[config.mk]
export PLATFORM = ihp-sg13g2
export DESIGN_NAME = pc_stack_unit
export DESIGN_NICKNAME = d
export VERILOG_FILES = /design/src/rtl/pc_stack_unit.sv
export SDC_FILE = /design/constraint.sdc
export NUM_CORES = 1
export LEC_CHECK = 0
export ABC_AREA = 1
export BUFFER_PORTS_ARGS = -buffer_cell sg13g2_buf_2
export CELL_PAD_IN_SITES_DETAIL_PLACEMENT = 1
export CELL_PAD_IN_SITES_GLOBAL_PLACEMENT = 1
export CORE_ASPECT_RATIO = 0.6
export CORE_MARGIN = 20
export CORE_UTILIZATION = 45
export CTS_CLUSTER_SIZE = 5
export DETAILED_ROUTE_END_ITERATION = 16
export GPL_TIMING_DRIVEN = 0
export HOLD_SLACK_MARGIN = 0.1
export PLACE_DENSITY_LB_ADDON = 0.05
export SYNTH_ARGS = -nofsm -noshare
export SYNTH_HDL_FRONTEND = slang
export SYNTH_SLANG_ARGS = --single-unit
export TNS_END_PERCENT = 5
[constraint.sdc]
create_clock -name CLK -period 2.3 [get_ports CLK]
set_clock_uncertainty 0.1 [all_clocks]
set_input_delay 0.46 -clock CLK [delete_from_list [all_inputs] [get_ports CLK]]
set_output_delay 0.46 -clock CLK [all_outputs]
set_load 0.05 [all_outputs]
[src/rtl/pc_stack_unit.sv]
// -----------------------------------------------------------------------------
// pc_stack_unit
//
// Program counter for the RNBIP processor family. It provides:
//   - increment and load of the PC
//   - a signed, PC-relative branch
//   - a hardware return-address stack with CALL and RET
//   - a sticky error flag for stack overflow and underflow
// PC_out drives the instruction-memory fetch address.
//
// Parameters
//   PC_W       width of the PC, of every target input and of each stack entry
//   STK_DEPTH  number of return-address entries (power of 2, >= 2)
//   RESET_VEC  PC value after reset; also the target selected by SEL = 2'b11
//   OFF_W      width of the signed relative-branch offset
//
// Ports
//   CLK, RST        clock and asynchronous active-high reset
//   I_PC            PC <= PC + 1
//   L_PC            PC <= target(SEL)
//   REL             PC <= PC + sign_extend(OFFSET)
//   CALL            push PC + 1, then PC <= target(SEL)
//   RET             pop the stack top into the PC
//   CLR_ERR         clear STK_ERR (a new error in the same cycle wins)
//   SEL             target select: 00 R0_in, 01 DM_in, 10 OR2_in, 11 RESET_VEC
//   R0_in, DM_in,
//   OR2_in          target sources
//   OFFSET          signed branch offset
//   PC_out          current PC (registered)
//   SP_out          number of stack entries in use, 0..STK_DEPTH
//   STK_FULL        SP_out == STK_DEPTH
//   STK_EMPTY       SP_out == 0
//   STK_ERR         sticky overflow/underflow flag
//
// When several commands are asserted together, only the highest-priority one
// acts. The order, highest first, is RET, CALL, L_PC, REL, I_PC.
// -----------------------------------------------------------------------------
module pc_stack_unit #(
    parameter int unsigned           PC_W      = 8,
    parameter int unsigned           STK_DEPTH = 4,
    parameter logic [PC_W-1:0]       RESET_VEC = '0,
    parameter int unsigned           OFF_W     = 8
) (
    input  logic                          CLK,
    input  logic                          RST,
    input  logic                          I_PC,
    input  logic                          L_PC,
    input  logic                          REL,
    input  logic                          CALL,
    input  logic                          RET,
    input  logic                          CLR_ERR,
    input  logic [1:0]                    SEL,
    input  logic [PC_W-1:0]               R0_in,
    input  logic [PC_W-1:0]               DM_in,
    input  logic [PC_W-1:0]               OR2_in,
    input  logic [OFF_W-1:0]              OFFSET,
    output logic [PC_W-1:0]               PC_out,
    output logic [$clog2(STK_DEPTH):0]    SP_out,
    output logic                          STK_FULL,
    output logic                          STK_EMPTY,
    output logic                          STK_ERR
);

    localparam int unsigned IDX_W = $clog2(STK_DEPTH);
    localparam int unsigned SP_W  = IDX_W + 1;

    // -------------------------------------------------------------------------
    // State
    // -------------------------------------------------------------------------
    logic [PC_W-1:0]  pc_q,  pc_d;
    logic [SP_W-1:0]  sp_q,  sp_d;
    logic             err_q, err_d;

    // The return-address storage has no reset. Its contents are only
    // meaningful below SP, and SP is cleared by reset.
    logic [PC_W-1:0]  stack_q [STK_DEPTH];

    logic             push_en;
    logic [PC_W-1:0]  target;
    logic [PC_W-1:0]  off_ext;
    logic [PC_W-1:0]  pc_plus1;
    logic [IDX_W-1:0] top_idx;
    logic [PC_W-1:0]  top_val;
    logic             full;
    logic             empty;

    // -------------------------------------------------------------------------
    // Offset extension to PC width. A wider offset is truncated. A narrower
    // offset is sign-extended, so that adding it wraps correctly in both
    // directions.
    // -------------------------------------------------------------------------
    generate
        if (OFF_W >= PC_W) begin : g_off_trunc
            assign off_ext = OFFSET[PC_W-1:0];
        end else begin : g_off_sext
            assign off_ext = {{(PC_W-OFF_W){OFFSET[OFF_W-1]}}, OFFSET};
        end
    endgenerate

    // -------------------------------------------------------------------------
    // Target select. The case is fully specified, so SEL = 11 always yields
    // RESET_VEC and never an unknown value.
    // -------------------------------------------------------------------------
    always_comb begin
        target = RESET_VEC;
        case (SEL)
            2'b00:   target = R0_in;
            2'b01:   target = DM_in;
            2'b10:   target = OR2_in;
            default: target = RESET_VEC;
        endcase
    end

    assign pc_plus1 = pc_q + PC_W'(1);
    assign full     = (sp_q == SP_W'(STK_DEPTH));
    assign empty    = (sp_q == '0);

    // The top entry sits at SP-1. Only the low index bits are used. When
    // SP == STK_DEPTH these bits are zero, and subtracting one wraps to
    // STK_DEPTH-1, which is the correct slot.
    assign top_idx  = sp_q[IDX_W-1:0] - IDX_W'(1);
    assign top_val  = stack_q[top_idx];

    // -------------------------------------------------------------------------
    // Next-state logic, evaluated in command-priority order
    // -------------------------------------------------------------------------
    always_comb begin
        pc_d    = pc_q;
        sp_d    = sp_q;
        err_d   = err_q;
        push_en = 1'b0;

        // The clear is applied first. An error raised below in the same
        // cycle overrides it.
        if (CLR_ERR) begin
            err_d = 1'b0;
        end

        if (RET) begin
            if (empty) begin
                err_d = 1'b1;
            end else begin
                pc_d = top_val;
                sp_d = sp_q - SP_W'(1);
            end
        end else if (CALL) begin
            if (full) begin
                err_d = 1'b1;
            end else begin
                push_en = 1'b1;
                sp_d    = sp_q + SP_W'(1);
                pc_d    = target;
            end
        end else if (L_PC) begin
            pc_d = target;
        end else if (REL) begin
            pc_d = pc_q + off_ext;
        end else if (I_PC) begin
            pc_d = pc_plus1;
        end
    end

    // -------------------------------------------------------------------------
    // Registers
    // -------------------------------------------------------------------------
    always_ff @(posedge CLK or posedge RST) begin
        if (RST) begin
            pc_q  <= RESET_VEC;
            sp_q  <= '0;
            err_q <= 1'b0;
        end else begin
            pc_q  <= pc_d;
            sp_q  <= sp_d;
            err_q <= err_d;
        end
    end

    always_ff @(posedge CLK) begin
        if (push_en) begin
            stack_q[sp_q[IDX_W-1:0]] <= pc_plus1;
        end
    end

    // -------------------------------------------------------------------------
    // Outputs
    // -------------------------------------------------------------------------
    assign PC_out    = pc_q;
    assign SP_out    = sp_q;
    assign STK_FULL  = full;
    assign STK_EMPTY = empty;
    assign STK_ERR   = err_q;

endmodule

==> results.toml, run 1 <==
[final_layout]
final_area_um2 = 5690
drive_gt1_frac = 0.1959
nets = 479
area_growth_pct = 20.89
fill_cells = 709
antenna_cells = 0

[power_and_ir_drop]
p_leak_nw = 248.6
p_per_area_nw_per_um2 = 586.9
ir_worst_vdd_v = 0.006041

[sta]
tns_ns = 0
fin_crit_sh = 0.8482
hold_viol_final = 0
finalSetupViolations = 0
fin_hold_ws_ns = 0.1951
rsz0062_at_grt = "no"
maxSlewHeadroom = 0.8588
drv_fanout = 0
report.final.slew_viol_count = 0
tightest_slew_ns = 0.3540
fmax_ghz = 0.5126
fin_crit_ns = 1.951
setup_ws_ns = 0.3493

[routing]
via_count = 2470
wl_metal4_um = 123
drt-total-wl_um = 11690
firstDrtPassIters = 4
wl_per_cell_um = 26.63
antenna_left = 0
drt-initial-drc-count = 60
metal2Wirelength_um = 6073
drc = 0
wl_metal3_um = 5486
viasPerCell = 5.626

[die]
fp.dieArea_um2 = 20510
tap_cells = 0
initial_core_util = 0.4734
rows = 20
ioPinCount = 56
core_area_um2 = 9943
die_w_um = 172.0
die_h_um = 119.2

[global_routing]
grt_util_all_layers = 0.08234
first_global_vias = 2831
grt_max_degree = 9
overflow = 0
grt_pass1_wl_um = 18770
antenna_found_initial = 0

[setup_path]
cp_max_fo = 8
critPathKind = "flip-flop to flip-flop"
worstReg2RegStart = "PC_out[0]$_DFFE_PP0P_"
path_cells = "buf_16 -> buf_1 -> nand2_2 -> nor2_2 -> inv_1 -> nor2_2 -> inv_1 -> nor2_2 -> inv_1 -> nor2_2 -> nand2_1 -> xor2_1 -> inv_1 -> a21oi_2 -> nand2_1 -> nand2_2 -> a21oi_2"
cp_slowest_stage_delay_ns = 0.24
rrSetupSlack_ns = 0.35
critPathArrivalTime_ns = 1.96
start_kind = "flip-flop"
end_kind = "flip-flop"
cp.required_ns = 2.31
regToRegEndpoint = "PC_out[7]$_DFFE_PP0P_"
cp_slowest_cell = "dfrbpq_1"
reg2reg_depth = 17

[synthesis]
ys_warn_count = 1
synthDistinctLibCells = 25
synth_area_leaders = "dfrbpq_1 46%, a21oi_1 9.6%, nor2_1 6.5%"
netlist_area_um2 = 4707
synthTopCellsByCount = "50 x a21oi_1, 44 x dfrbpq_1, 42 x nor2_1"
yosysTopAreaCell = "dfrbpq_1"
synth_most_common_cell = "a21oi_1"
ys_seq_area_frac = 0.4581
synth-seq-cells = 44
syn_area_per_cell_um2 = 14.48
synth_cells = 325
synth_ff_type = "dfrbpq_1"
yosysTopAreaCellShare = 0.4581

[cts]
cts_root_buf = "buf_4"
clock-sinks = 44
clk_latency_ns = 0.23
h-tree-depth = 3
post_cts_resized = 0
clk_pin_slew_worst_paths_ns = 0.05
cts_setup_buffers = 0
clockBufferDepth = 2
hold_buffers = 0
cts_tree = "done"
cts_buffers = 9

[place]
place_area_um2 = 5538
dp_slack_ns = 0.3508
port-buffer-count = 54
hpwl_um = 9794
gp_congestion = 0.5242

[hold_path]
min_from = "STK_ERR$_DFF_PP0_"
hold_path_class = "flip-flop to flip-flop"
holdPathEnd = "STK_ERR$_DFF_PP0_"
hold_depth = 2

[status]
outcome = "completed"

[job]
drv_cap = 0
power breakdown:
part / internal [W] / switching, W / total, W
clock network: 0.000149 / 0.000173 / 0.000322
registers: 0.00155 / 0.000180 / 0.00172
logic: 0.000450 / 0.000843 / 0.00129
worst max path at each step:
stage / start / to / slack (ns) / cells past startpoint
2_1_floorplan: SP_out[1]$_DFFE_PP0P_ / stack_q[0][6]$_DFFE_PP_ / 0.56 / 7
3_3_place_gp: OFFSET[0] / PC_out[7]$_DFFE_PP0P_ / 0.52 / 17
3_5_place_dp: PC_out[0]$_DFFE_PP0P_ / PC_out[7]$_DFFE_PP0P_ / 0.35 / 17
4_1_cts: PC_out[0]$_DFFE_PP0P_ / PC_out[7]$_DFFE_PP0P_ / 0.33 / 17
5_1_grt: PC_out[0]$_DFFE_PP0P_ / PC_out[7]$_DFFE_PP0P_ / 0.14 / 17
6_report: PC_out[0]$_DFFE_PP0P_ / PC_out[7]$_DFFE_PP0P_ / 0.35 / 17
through the flow:
step / instances / total power (W) / util
floorplan: 356 / 0.002602 / -
global placement: 410 / 0.002927 / 0.5453
detailed placement: 426 / 0.003031 / 0.5569
CTS: 439 / 0.003359 / 0.5723
global route: 439 / 0.003552 / 0.5723
finish: 439 / 0.003339 / 0.5723
sequential cells by signal, summed over array words and instances, names as in the netlist:
signal / cells
stack_q: 32
SP_out: 3
PC_out: 8
STK_ERR: 1
cell usage in the layout, fill, tap and decap left out, drive strengths merged, types with 9 or more instances in the layout:
| cell type | instances |
|---|---|
| inv | 33 |
| dfrbpq | 44 |
| nor2 | 47 |
| nand2 | 52 |
| nand3 | 10 |
| tiehi | 32 |
| buf | 88 |
| a22oi | 24 |
| o21ai | 26 |
| xnor2 | 9 |
| a21oi | 52 |
critical path, delay by kind of cell, from the launching register on:
family                 cells  cell delay (ns)
AO/OA/AOI/OAI              2             0.12
XOR/XNOR                   1             0.23
buffers and inverters      6             0.55
flip-flops                 1             0.24
AND/OR/NAND/NOR            8             0.61
layer usage:
layer   track usage  part of all wire  vias to the layer above
Metal1            -                 -                     1326
Metal2       0.1980              0.52                     1114
Metal3       0.1379              0.47                       28
Metal4            0             0.011                        2
Metal5            0           0.00060                        -
cells by family (layout without fill, tap and decap cells):
| family | after synthesis | in the layout | synth area share |
|---|---|---|---|
| AOI/OAI and AO/OA | 104 | 104 | 0.2138 |
| buffers and inverters | 38 | 121 | 0.06246 |
| other | 1 | 32 | 0.001542 |
| and+or+nand+nor | 121 | 121 | 0.2117 |
| DFF | 44 | 44 | 0.4581 |
| xor gates and xnor gates | 17 | 17 | 0.05244 |
final cells by class:
type | instances | area (µm²) | area share
Multi-Input combinational cell | 242 | 2250 | 0.3954
Clock buffer | 9 | 130.6 | 0.02296
Timing Repair Buffer | 70 | 606.0 | 0.1065
Sequential cell | 44 | 2156 | 0.3788
Clock inverter | 4 | 21.77 | 0.003827
Buffer | 9 | 134.3 | 0.02360
Inverter | 29 | 159.7 | 0.02806
Tie cell | 32 | 232.2 | 0.04082
Power figures use the tool's default switching activity.
==> inputs of run 2 (changes only) <==
Settings changed: CORE_UTILIZATION 45 to 39.
Clock period 2.3 ns to 1.7 ns, I/O delays scaled along.
==> run 2 against run 1 <==
Against the previous run: register-to-register slack worse by 0.25 ns; total power increased by 45%; via count is 1.6% higher; worst setup slack worse by 0.25 ns; global-route usage shrank 1.0 points; combinational power up 41%; first-iteration DRC count up 12%; core utilization down 5.2 points; flip-flop and latch count stayed put; clock-buffer cell count is the same; critical path depth rose by 1; largest cell class unchanged.
==> results.toml, run 2 (same netlist as run 1, synthesis figures left out) <==
[routing]
viasPerCell = 5.653
wl_per_cell_um = 26.89
firstDrtPassIters = 4
antenna_left = 0
drc = 0
via_count = 2510
drt-initial-drc-count = 67
drt-total-wl_um = 11940

[setup_path]
critPathKind = "flip-flop to flip-flop"
critPathArrivalTime_ns = 1.55
cp_max_fo = 8
cp.required_ns = 1.65
start_kind = "flip-flop"
end_kind = "flip-flop"

[die]
rows = 21
ioPinCount = 56
core_area_um2 = 11240
die_w_um = 181.8
fp.dieArea_um2 = 22740
tap_cells = 0
die_h_um = 125.1
initial_core_util = 0.4187

[global_routing]
grt_pass1_wl_um = 18420
first_global_vias = 2741
grt_util_all_layers = 0.07209
antenna_found_initial = 0
grt_max_degree = 9
overflow = 0

[status]
outcome = "completed"

[power_and_ir_drop]
p_leak_nw = 325.4
p_per_area_nw_per_um2 = 826.1
power.total_w = 0.004832
ir_worst_vdd_v = 0.01113

[job]
drv_cap = 0

[place]
port-buffer-count = 54
gp_congestion = 0.5251
hpwl_um = 10050

[sta]
fmax_ghz = 0.6244
fin_crit_sh = 0.9421
fin_crit_ns = 1.601
report.final.slew_viol_count = 0
rsz0062_at_grt = "yes"
tightest_slew_ns = 0.3911
drv_fanout = 0
maxSlewHeadroom = 0.8440
hold_viol_final = 0
finalSetupViolations = 0

[final_layout]
final_cell_mix = "59 x buf_2, 50 x a21oi_1, 43 x dfrbpq_1"
nets = 484
largest_reg_flops = 32
area_growth_pct = 24.29
fin_util = 0.5204
final_common_cell = "buf_2"
fill_cells = 818
drive_gt1_frac = 0.2162
antenna_cells = 0

[cts]
h-tree-depth = 3
clock-sinks = 44
clk_latency_ns = 0.17
cts_root_buf = "buf_8"
clockBufferDepth = 2
hold_buffers = 0
cts_buffers = 9
cts_tree = "done"
clk_pin_slew_worst_paths_ns = 0.03

[hold_path]
hold_path_class = "flip-flop to flip-flop"
-- run 2: cell types whose count changed in the layout (fill, tap and decap cells not counted), sizes merged --
cell	change
buf	+5
-- run 2: cell type report --
type	count	area, µm²	share of cell area
clock inverters	4	21.77	0.003722
multi-input cells	242	2257	0.3859
tie cells	32	232.2	0.03970
plain buffers	9	134.3	0.02295
inverters	29	159.7	0.02730
clock buffers	9	212.3	0.03629
flip-flops and latches	44	2157	0.3688
repair buffers	75	675.0	0.1154
-- run 2: worst max-delay path, stage by stage, from the launching register on --
cell	delay [ns]
dfrbpq_2	0.21
buf_16	0.08
buf_8	0.08
nand2_2	0.06
o21ai_1	0.16
nand2_1	0.10
nand2_2	0.05
nand2_2	0.05
nand2_2	0.06
nand2_2	0.05
nand2_2	0.05
nand2_2	0.05
nand2_2	0.05
nand2_2	0.05
nand3_1	0.04
nand3_1	0.08
nand2_1	0.05
nand2_2	0.05
a21oi_2	0.06
-- run 2: path summary, 6_finish.rpt --
kind                                          from  cells after the start  slack (ns)                 endpoint
max in group asynchronous                      RST                      3        0.87    SP_out[0]$_DFFE_PP0P_
min                        stack_q[0][3]$_DFFE_PP_                      2        0.20  stack_q[0][3]$_DFFE_PP_
min in group asynchronous                      RST                      3        0.49    PC_out[4]$_DFFE_PP0P_
min reg2reg                stack_q[0][3]$_DFFE_PP_                      2        0.20  stack_q[0][3]$_DFFE_PP_
max                          PC_out[0]$_DFFE_PP0P_                     18         0.1    PC_out[7]$_DFFE_PP0P_
max reg2reg                  PC_out[0]$_DFFE_PP0P_                     18         0.1    PC_out[7]$_DFFE_PP0P_
-- run 2: power by group --
group | total, W | switching (W) | internal (W)
registers | 0.00235 | 0.000246 | 0.00210
clock network | 0.000663 | 0.000266 | 0.000396
logic | 0.00182 | 0.00116 | 0.000662
-- run 2: repair_timing --
action                     4_1_cts  5_1_grt
setup buffers                    3        2
setup endpoints to repair       11       19
gates resized for setup          4        8
pin swaps                        2        3
-- run 2: routing by layer --
layer / routed length (µm) / up-vias / global-route usage
Metal1: - / 1341 / -
Metal2: 5894 / 1158 / 0.1603
Metal3: 5993 / 11 / 0.1311
Metal4: 49 / 0 / 0
Metal5: 0 / - / 0
-- run 2: stage by stage --
| step | setup TNS [ns] | cells | worst slack, ns | hold WS (ns) | cell area [µm²] |
|---|---|---|---|---|---|
| CTS | 0 | 442 | 0.01591 | 0.1967 | 5808 |
| finish | 0 | 444 | 0.09850 | 0.1978 | 5850 |
| floorplan | 0 | 356 | 0.04854 | 0.1680 | 4935 |
| global route | -0.04155 | 444 | -0.03208 | 0.2043 | 5850 |
| global placement | 0 | 410 | 0.02774 | 0.1805 | 5425 |
| detailed placement | -0.9265 | 426 | -0.2223 | 0.1865 | 5541 |
==> inputs of run 3 (changes only) <==
Settings changed: ABC_AREA 1 to not set, CORE_MARGIN 20 to 24, CORE_UTILIZATION 39 to 40.
==> run 3 against run 2 <==
Against the previous run: die area grew 15%; flip-flop and latch count unchanged; maximum frequency shrank 2.0%; non-clock buffer count rose by 10; global-route usage is 0.54 points lower; cell count fell by 1.4%; critical path depth shrank 9; via count grew 1.9%; synthesized cell count down 2.2%; critical path type is now input pin to flip-flop; largest cell class unchanged.
==> results.toml, run 3 <==
[cts]
h-tree-depth = 3
clock-sinks = 44
clk_pin_slew_worst_paths_ns = 0.03
clk_latency_ns = 0.17
clockBufferDepth = 2
cts_buffers = 9
cts_tree = "done"
hold_buffers = 0
cts_root_buf = "buf_8"

[sta]
fin_crit_ns = 1.635
fin_crit_sh = 0.9616
tns_ns = 0
fmax_ghz = 0.6118
hold_viol_final = 0
rsz0062_at_grt = "yes"
maxSlewHeadroom = 0.8560
finalSetupViolations = 0
report.final.slew_viol_count = 0
drv_fanout = 0
tightest_slew_ns = 0.3610

[setup_path]
critPathArrivalTime_ns = 1.58
startpoint = "SEL[0]"
cp.required_ns = 1.65
worstReg2RegStart = "PC_out[2]$_DFFE_PP0P_"
end_kind = "flip-flop"
start_kind = "input pin"
critPathKind = "input pin to flip-flop"
cp_max_fo = 8

[final_layout]
nets = 478
antenna_cells = 0
largest_reg_flops = 32
final_common_cell = "buf_2"
final_cell_mix = "65 x buf_2, 42 x dfrbpq_1, 38 x a21oi_1"
drive_gt1_frac = 0.1986
area_growth_pct = 23.20
final_cells = 438

[die]
die_h_um = 135.4
die_w_um = 193.7
ioPinCount = 56
rows = 22
core_area_um2 = 12090
tap_cells = 0
initial_core_util = 0.4209
fp.dieArea_um2 = 26220

[routing]
drt-total-wl_um = 12810
viasPerCell = 5.838
antenna_left = 0
wl_per_cell_um = 29.26
firstDrtPassIters = 4
drt-initial-drc-count = 130
drc = 0
via_count = 2557

[hold_path]
hold_path_class = "flip-flop to flip-flop"
min_from = "stack_q[0][3]$_DFFE_PP_"

[power_and_ir_drop]
ir_worst_vdd_v = 0.009229
p_leak_nw = 357.0
p_per_area_nw_per_um2 = 815.6

[synthesis]
synth-xor-area-share = 0.05417
yosysTopAreaCell = "dfrbpq_1"
synth-seq-cells = 44
synth_ff_type = "dfrbpq_1"
synth_comb_area_leader = "simple AND/OR/NAND/NOR gates"
synth-simple-area-share = 0.1757
synthTopCellsByCount = "44 x dfrbpq_1, 40 x a21oi_1, 38 x nor2_1"
synth_compound_area_frac = 0.1746
synth_cells = 318
yosysTopAreaCellShare = 0.4234
synthDistinctLibCells = 28
synth_most_common_cell = "dfrbpq_1"
synth_area_leaders = "dfrbpq_1 42%, a21oi_1 7.1%, mux2_1 6.8%"
netlist_area_um2 = 5091
ys_warn_count = 1
syn_area_per_cell_um2 = 16.01
ys_seq_area_frac = 0.4234
synthMuxAreaShare = 0.1276

[global_routing]
first_global_vias = 2851
grt_max_degree = 9
grt_util_all_layers = 0.06671
grt_pass1_wl_um = 19290
antenna_found_initial = 0
overflow = 0

[place]
hpwl_um = 10660
gp_congestion = 0.4931
port-buffer-count = 54
placed_cells = 419

[status]
outcome = "completed"

[job]
drv_cap = 0
==> run 3: cell types whose count changed after synthesis, sizes merged, moves of 8 or more <==
| cell | change |
|---|---|
| inv | -14 |
| a221oi | +8 |
| a21oi | -12 |
| nand2 | -26 |
| a22oi | -18 |
| buf | +9 |
| mux4 | +8 |
| nor2 | -9 |
| mux2 | +19 |
==> run 3: metrics by stage <==
step	total power (W)	util	cell area (µm²)	worst slack [ns]	hold WS [ns]
3_5_place_dp	0.004383	0.4899	5926	-0.2546	0.1774
2_1_floorplan	0.003745	-	5320	0.01688	0.1622
5_1_grt	0.005430	0.5186	6272	-0.06305	0.1939
6_report	0.005116	0.5186	6272	0.06535	0.1865
3_3_place_gp	0.004286	0.4803	5810	-0.1792	0.1747
4_1_cts	0.005089	0.5117	6189	-0.03850	0.1856
==> run 3: layout make-up <==
cell class,instances,area [µm²]
Clock buffer,9,212.3
Buffer,18,148.8
Inverter,15,81.65
Multi-Input combinational cell,240,2734
Sequential cell,44,2159
Clock inverter,4,21.77
Fill cell,832,5822
Timing Repair Buffer,76,682.2
Tie cell,32,232.2
==> run 3: worst paths after layout <==
check / cells past startpoint / endpoint / slack (ns)
hold reg to reg: 2 / stack_q[0][3]$_DFFE_PP_ / 0.19
max in group asynchronous: 3 / PC_out[1]$_DFFE_PP0P_ / 0.84
setup reg to reg: 12 / PC_out[7]$_DFFE_PP0P_ / 0.07
min in group asynchronous: 3 / SP_out[2]$_DFFE_PP0P_ / 0.45
hold / removal: 2 / stack_q[0][3]$_DFFE_PP_ / 0.19
setup / recovery: 9 / PC_out[6]$_DFFE_PP0P_ / 0.07
==> run 3: routing by layer <==
metal / share of wire / up-vias / track usage / wire length, µm
Metal1: - / 1374 / - / -
Metal2: 0.50 / 1165 / 0.1444 / 6415
Metal3: 0.49 / 18 / 0.1242 / 6324
Metal4: 0.0058 / 0 / 0 / 74
Metal5: 0 / - / 0 / 0
==> run 3: logic make-up after synthesis <==
kind of cell,count (synthesis)
xor gates and xnor gates,19
muxes,27
other,1
buffers and inverters,33
AOI/OAI and AO/OA,89
and+or+nand+nor,105
DFF,44
==> run 3: critical path, cell delays in order <==
cell      delay (ns)
buf_2           0.06
buf_1           0.19
nor2b_1         0.20
a221oi_1        0.35
nor4_1          0.10
o21ai_1         0.10
nand2_1         0.06
a221oi_1        0.10
o21ai_1         0.07
==> run 3: timing repair <==
| item | CTS | global route |
|---|---|---|
| pin swaps | 2 | 6 |
| endpoints found under the hold margin | 0 | 0 |
| gates resized for setup | 7 | 13 |
| setup buffers | 2 | 5 |
| setup endpoints to repair | 19 | 26 |
==> run 3: power by group <==
group	total (W)	internal, W	switching [W]
Clock	0.000673	0.000396	0.000277
Combinational	0.00212	0.000907	0.00122
Sequential	0.00232	0.00209	0.000225
Total	0.00512	0.00340	0.00172
